--- src/rtl/mis_lf_pkg.sv ---
// Shared constants, helpers and types for the mismatch-shaping loop filter.
`timescale 1ns/1ps
package mis_lf_pkg;
    localparam int MAX_ORDER_LIMIT = 4;

    // One bit per possible stage, e.g. per-stage saturation events.
    typedef logic [MAX_ORDER_LIMIT-1:0] stage_vec_t;

    // Internal signed width: room for sum of two clamped stages minus one.
    function automatic int sw_int(input int sw);
        return sw + 3;
    endfunction

    function automatic logic [2:0] clamp_order(input logic [2:0] order_sel, input int max_order);
        logic [2:0] o;
        o = order_sel;
        if (o == 3'd0)
            o = 3'd1;
        else if (int'(o) > max_order)
            o = 3'(max_order);
        return o;
    endfunction
endpackage

--- src/rtl/mis_min_tree.sv ---
// Combinational balanced signed-minimum over a flat bus of N W-bit words.
`timescale 1ns/1ps
module mis_min_tree #(
    parameter int N = 4,
    parameter int W = 8
) (
    input  logic [N*W-1:0]        din,
    output logic signed [W-1:0]   dmin
);
    localparam int NP = 1 << $clog2(N);

    // Heap layout: leaves at NP-1..2*NP-2, root at 0. Spare leaves repeat real words.
    logic signed [W-1:0] node [2*NP-1];

    always_comb begin
        for (int j = 0; j < 2*NP-1; j++)
            node[j] = '0;
        for (int j = 0; j < NP; j++)
            node[NP-1+j] = din[(j % N)*W +: W];
        for (int j = NP-2; j >= 0; j--)
            node[j] = (node[2*j+1] < node[2*j+2]) ? node[2*j+1] : node[2*j+2];
        dmin = node[0];
    end
endmodule

--- src/rtl/mis_shaping_lf_nth.sv ---
// Parametrised mismatch-shaping loop filter with run-time order and saturating stages.
`timescale 1ns/1ps
module mis_shaping_lf_nth
    import mis_lf_pkg::*;
#(
    parameter int N_ELEM    = 18,
    parameter int MAX_ORDER = 2,
    parameter int SW        = 7
) (
    input  logic                     clk,
    input  logic                     rst,
    input  logic                     clk_en,
    input  logic [2:0]               order_sel,
    input  logic                     sat_clr,
    input  logic [N_ELEM-1:0]        SV,
    output logic [N_ELEM-1:0]        SD,
    output logic [N_ELEM*(SW+1)-1:0] SFM,
    output logic                     sat_flag
);
    localparam int IW = sw_int(SW);
    localparam int OW = SW + 1;
    localparam logic signed [IW-1:0] SAT_MAX = IW'((1 << (SW-1)) - 1);

    logic [N_ELEM-1:0]    svd;
    logic [N_ELEM*SW-1:0] smd [MAX_ORDER];
    logic [N_ELEM*SW-1:0] sm  [MAX_ORDER];
    logic [2:0]           ord_q;
    logic [2:0]           ord_next;
    stage_vec_t           sat_ev;
    logic [OW-1:0]        acc;

    assign ord_next = clamp_order(order_sel, MAX_ORDER);
    assign SD       = svd;

    for (genvar g = 0; g < MAX_ORDER; g++) begin : g_stage
        logic signed [IW-1:0] se [N_ELEM];
        logic [N_ELEM*IW-1:0] se_bus;
        logic signed [IW-1:0] su;
        logic signed [IW-1:0] raw;
        logic [N_ELEM*SW-1:0] sm_prev;
        logic [N_ELEM*SW-1:0] sm_l;
        logic                 active;
        logic                 ev;

        if (g == 0) begin : g_first
            assign sm_prev = '0;
        end else begin : g_chain
            assign sm_prev = sm[g-1];
        end

        assign active = (int'(ord_q) > g);

        always_comb begin
            se_bus = '0;
            for (int i = 0; i < N_ELEM; i++) begin
                se[i] = IW'(smd[g][i*SW +: SW]) + IW'(sm_prev[i*SW +: SW]) - IW'(svd[i]);
                se_bus[i*IW +: IW] = se[i];
            end
        end

        mis_min_tree #(.N(N_ELEM), .W(IW)) u_min (
            .din  (se_bus),
            .dmin (su)
        );

        // Normalise against the minimum, then clamp; inactive stages read as zero.
        always_comb begin
            sm_l = '0;
            ev   = 1'b0;
            raw  = '0;
            for (int i = 0; i < N_ELEM; i++) begin
                raw = se[i] - su;
                if (active) begin
                    if (raw > SAT_MAX) begin
                        sm_l[i*SW +: SW] = SW'(SAT_MAX);
                        ev = 1'b1;
                    end else begin
                        sm_l[i*SW +: SW] = SW'(raw);
                    end
                end
            end
        end

        assign sm[g]     = sm_l;
        assign sat_ev[g] = ev;
    end

    for (genvar g = MAX_ORDER; g < MAX_ORDER_LIMIT; g++) begin : g_unbuilt
        assign sat_ev[g] = 1'b0;
    end

    always_comb begin
        SFM = '0;
        acc = '0;
        for (int i = 0; i < N_ELEM; i++) begin
            acc = '0;
            for (int k = 0; k < MAX_ORDER; k++)
                acc = acc + OW'(sm[k][i*SW +: SW]);
            SFM[i*OW +: OW] = acc;
        end
    end

    // Stages beyond the newly selected order load zero, so a reduction flushes them at once.
    always_ff @(posedge clk or posedge rst) begin
        if (rst) begin
            svd      <= '0;
            ord_q    <= 3'd1;
            sat_flag <= 1'b0;
            for (int k = 0; k < MAX_ORDER; k++)
                smd[k] <= '0;
        end else begin
            if (clk_en) begin
                svd   <= SV;
                ord_q <= ord_next;
                for (int k = 0; k < MAX_ORDER; k++)
                    smd[k] <= (k < int'(ord_next)) ? sm[k] : '0;
            end
            if (clk_en && (|sat_ev))
                sat_flag <= 1'b1;
            else if (sat_clr)
                sat_flag <= 1'b0;
        end
    end
endmodule

--- config.mk ---
export PLATFORM = ihp-sg13g2
export DESIGN_NAME = mis_shaping_lf_nth
export DESIGN_NICKNAME = d
export VERILOG_FILES = /design/src/rtl/mis_lf_pkg.sv /design/src/rtl/mis_min_tree.sv /design/src/rtl/mis_shaping_lf_nth.sv
export SDC_FILE = /design/constraint.sdc
export NUM_CORES = 2
export LEC_CHECK = 0
export BUFFER_PORTS_ARGS = -buffer_cell sg13g2_buf_2
export CORE_ASPECT_RATIO = 1.1
export CORE_MARGIN = 25
export CORE_UTILIZATION = 60
export DETAILED_ROUTE_END_ITERATION = 10
export MAX_ROUTING_LAYER = Metal4
export PLACE_DENSITY = 0.76
export SYNTH_ARGS = -nofsm -noshare
export SYNTH_HDL_FRONTEND = slang
export SYNTH_SLANG_ARGS = --single-unit
--- constraint.sdc ---
create_clock -name clk -period 48.3 [get_ports clk]
set_input_delay 9.66 -clock clk [delete_from_list [all_inputs] [get_ports clk]]
set_output_delay 9.66 -clock clk [all_outputs]
set_load 0.05 [all_outputs]
==> metrics.cfg <==
[outcome]
outcome=finished, final reports clean

[global_routing]
grt_pass1_wl_um=526000
grt_pass1_vias=70800
grt_max_degree=9
overflow=0
antenna_found_initial=0
track_usage=0.245

[synthesis]
synth_cell_type_count=48
ys_warn_count=1
syn_area_um2=123000
synth_top_area_share=0.0948
synth.ff_latch_count=237
yosysSeqAreaShare=0.0948
ys.flop_type=dfrbpq_1
synthTopCellsByArea=dfrbpq_1 9.5%, xnor2_1 8.5%, o21ai_1 8.3%
syn_inst=11100
syn_avg_cell_area_um2=11.0
yosys.area.top_type=dfrbpq_1

[clock_tree]
cts_max_level=3
cts_made_buffers=39
cts_setup_buffers=0
clk_latency_ns=0.30
cts_tree=done
clock_path_buffers=3
hold_buffers=0
postCtsResizedCells=0
clkSlewWorstSetupHoldPaths_ns=0.03
cts_root_buffer=buf_16
cts_sinks=237

[timing]
slew_headroom=0.564
final-setup-viol-count=0
worstMarginPinSlew_ns=1.09
hold_slack_ns=0.299
timing.fmax_mhz=33.4
period_share=0.620
min_period_ns=29.96
hold_viol=0
final_max_slew_viol_count=0
final.setup_skew_ns=0.0172
drv_fanout=0
setup_tns_ns=0
rsz0062_at_grt=no

[flow_run]
drv_cap=0

[detailed_routing]
via_per_inst=7.92
wl_metal4_um=53300
ant_nets=0
drt-metal2-wl_um=138000
num_vias=80200
first_pass_iters=11
drt_iter0_markers=10800
drc=0
routedWlPerCell_um=35.9
route.metal3.wl_um=172000
wl_um=363000

[place]
port_buffers=168
post_dp_cell_area_um2=109000
place_congestion=0.856
place_hpwl_um=302000

[cells_and_area]
fin_area_um2=111000
drive_above_1_share=0.0478
final_common_cell=o21ai_1
num-nets-final=10200
layout_common_cells=1115 x o21ai_1, 1016 x nand2_1, 992 x nor2_1, 719 x xnor2_1, 712 x a21oi_1
nFillCells=12200
areaGrowthSynthToFinish_pct=-9.44
diodes=0

[floorplanning]
start_util=0.603
die_x_um=481
core_area_um2=203000
num_io_pins=188
tapCellCount=0
dieHeight_um=524
die-area_um2=252000
rows=125

[min_path]
hp-class=register to register
min_from=smd[163]

[worst_setup_path]
worst_setup_path_start_kind=register
crit_family=compound AO/OA/AOI/OAI gates
arrival_ns=20.30
endpoint_kind=output pin
r2r-start=SD[3]
cpMostUsedCell=o21ai_1
path_class=register to output pin
crit_buf_inv=14
critPathMaxStageDelay_ns=0.63
critPathLaunch=SD[3]
slowest_stage=nor4_1
crit_path_max_fanout=8
cp.required_ns=38.64

## layout make-up
| cell class | count | area (um2) | area share |
|---|---|---|---|
| multi-input cells | 8459 | 88000 | 0.793 |
| repair buffers | 815 | 6220 | 0.0561 |
| tie cells | 18 | 131 | 0.00118 |
| clock buffers | 42 | 1880 | 0.0170 |
| inverters | 559 | 3110 | 0.0280 |
| flip-flops and latches | 237 | 11600 | 0.105 |
## worst reg2reg max path, delay by kind of cell, from the launching register on
kind | cells | stage delay, ns
AND/OR/NAND/NOR | 29 | 6.17
AO/OA/AOI/OAI | 37 | 7.93
buffers and inverters | 13 | 3.08
multiplexers | 4 | 0.99
flip-flops | 1 | 0.31
XOR/XNOR | 3 | 1.04
## stage by stage
stage,utilization,worst slack [ns],cells
floorplan,-,25.76,11100
global placement,0.537,20.02,10100
detailed placement,0.537,19.65,10100
CTS,0.546,19.15,10100
global route,0.546,17.42,10100
finish,0.546,18.34,10100
## worst paths after layout
kind                                  to  slack [ns]  cells after the start
worst max-delay path             SFM[29]       18.34                     89
worst min-delay path            smd[163]        0.30                      2
worst max register to register  sat_flag       28.58                     86
worst min register to register  smd[163]        0.30                      2
max in group asynchronous        smd[32]       36.34                     10
min in group asynchronous        smd[12]        9.81                      2
## flip-flops by register name, indices dropped and copies added, names as in the netlist
| signal | cells |
|---|---|
| smd | 216 |
| SD | 18 |
| ord_q | 2 |
| sat_flag | 1 |
## synthesized netlist by cell type (5+ instances only)
library cell	n
mux2_1	331
mux2_2	5
buf_2	641
dfrbpq_1	237
nand2_1	1016
nor2b_2	8
buf_8	133
a22oi_1	362
nand2b_1	241
nand2_2	22
and3_1	108
inv_1	533
nand4_1	117
inv_2	22
a21o_2	10
nor3_1	304
or4_1	52
xor2_1	131
and2_1	284
nand2b_2	9
or2_1	191
buf_4	408
a221oi_1	375
xnor2_1	719
nor4_2	39
and4_1	53
a21oi_2	69
nand3_1	355
nor2_2	31
a21oi_1	712
or3_1	95
a21o_1	296
nor3_2	30
nand3b_1	71
buf_1	654
nor4_1	141
and3_2	20
nor2b_1	150
nor2_1	992
o21ai_1	1115
## kinds of logic after synthesis
| logic type | synth area share |
|---|---|
| AO/OA/AOI/OAI | 0.252 |
| flip-flops | 0.0948 |
| other | 0.0000592 |
| AND/OR/NAND/NOR | 0.316 |
| XOR/XNOR | 0.101 |
| buffers and inverters | 0.187 |
| multiplexers | 0.0501 |
## layer usage
layer   vias up  GRT usage  part of all wire
Metal1    35600          -                 -
Metal2    37500      0.396              0.38
Metal3     7117      0.303              0.47
Metal4        0     0.0208              0.15
Metal5        -          -                 0
Power is not shown: default switching activity piles up to over one toggle a cycle in this logic, so the estimate is an artifact.
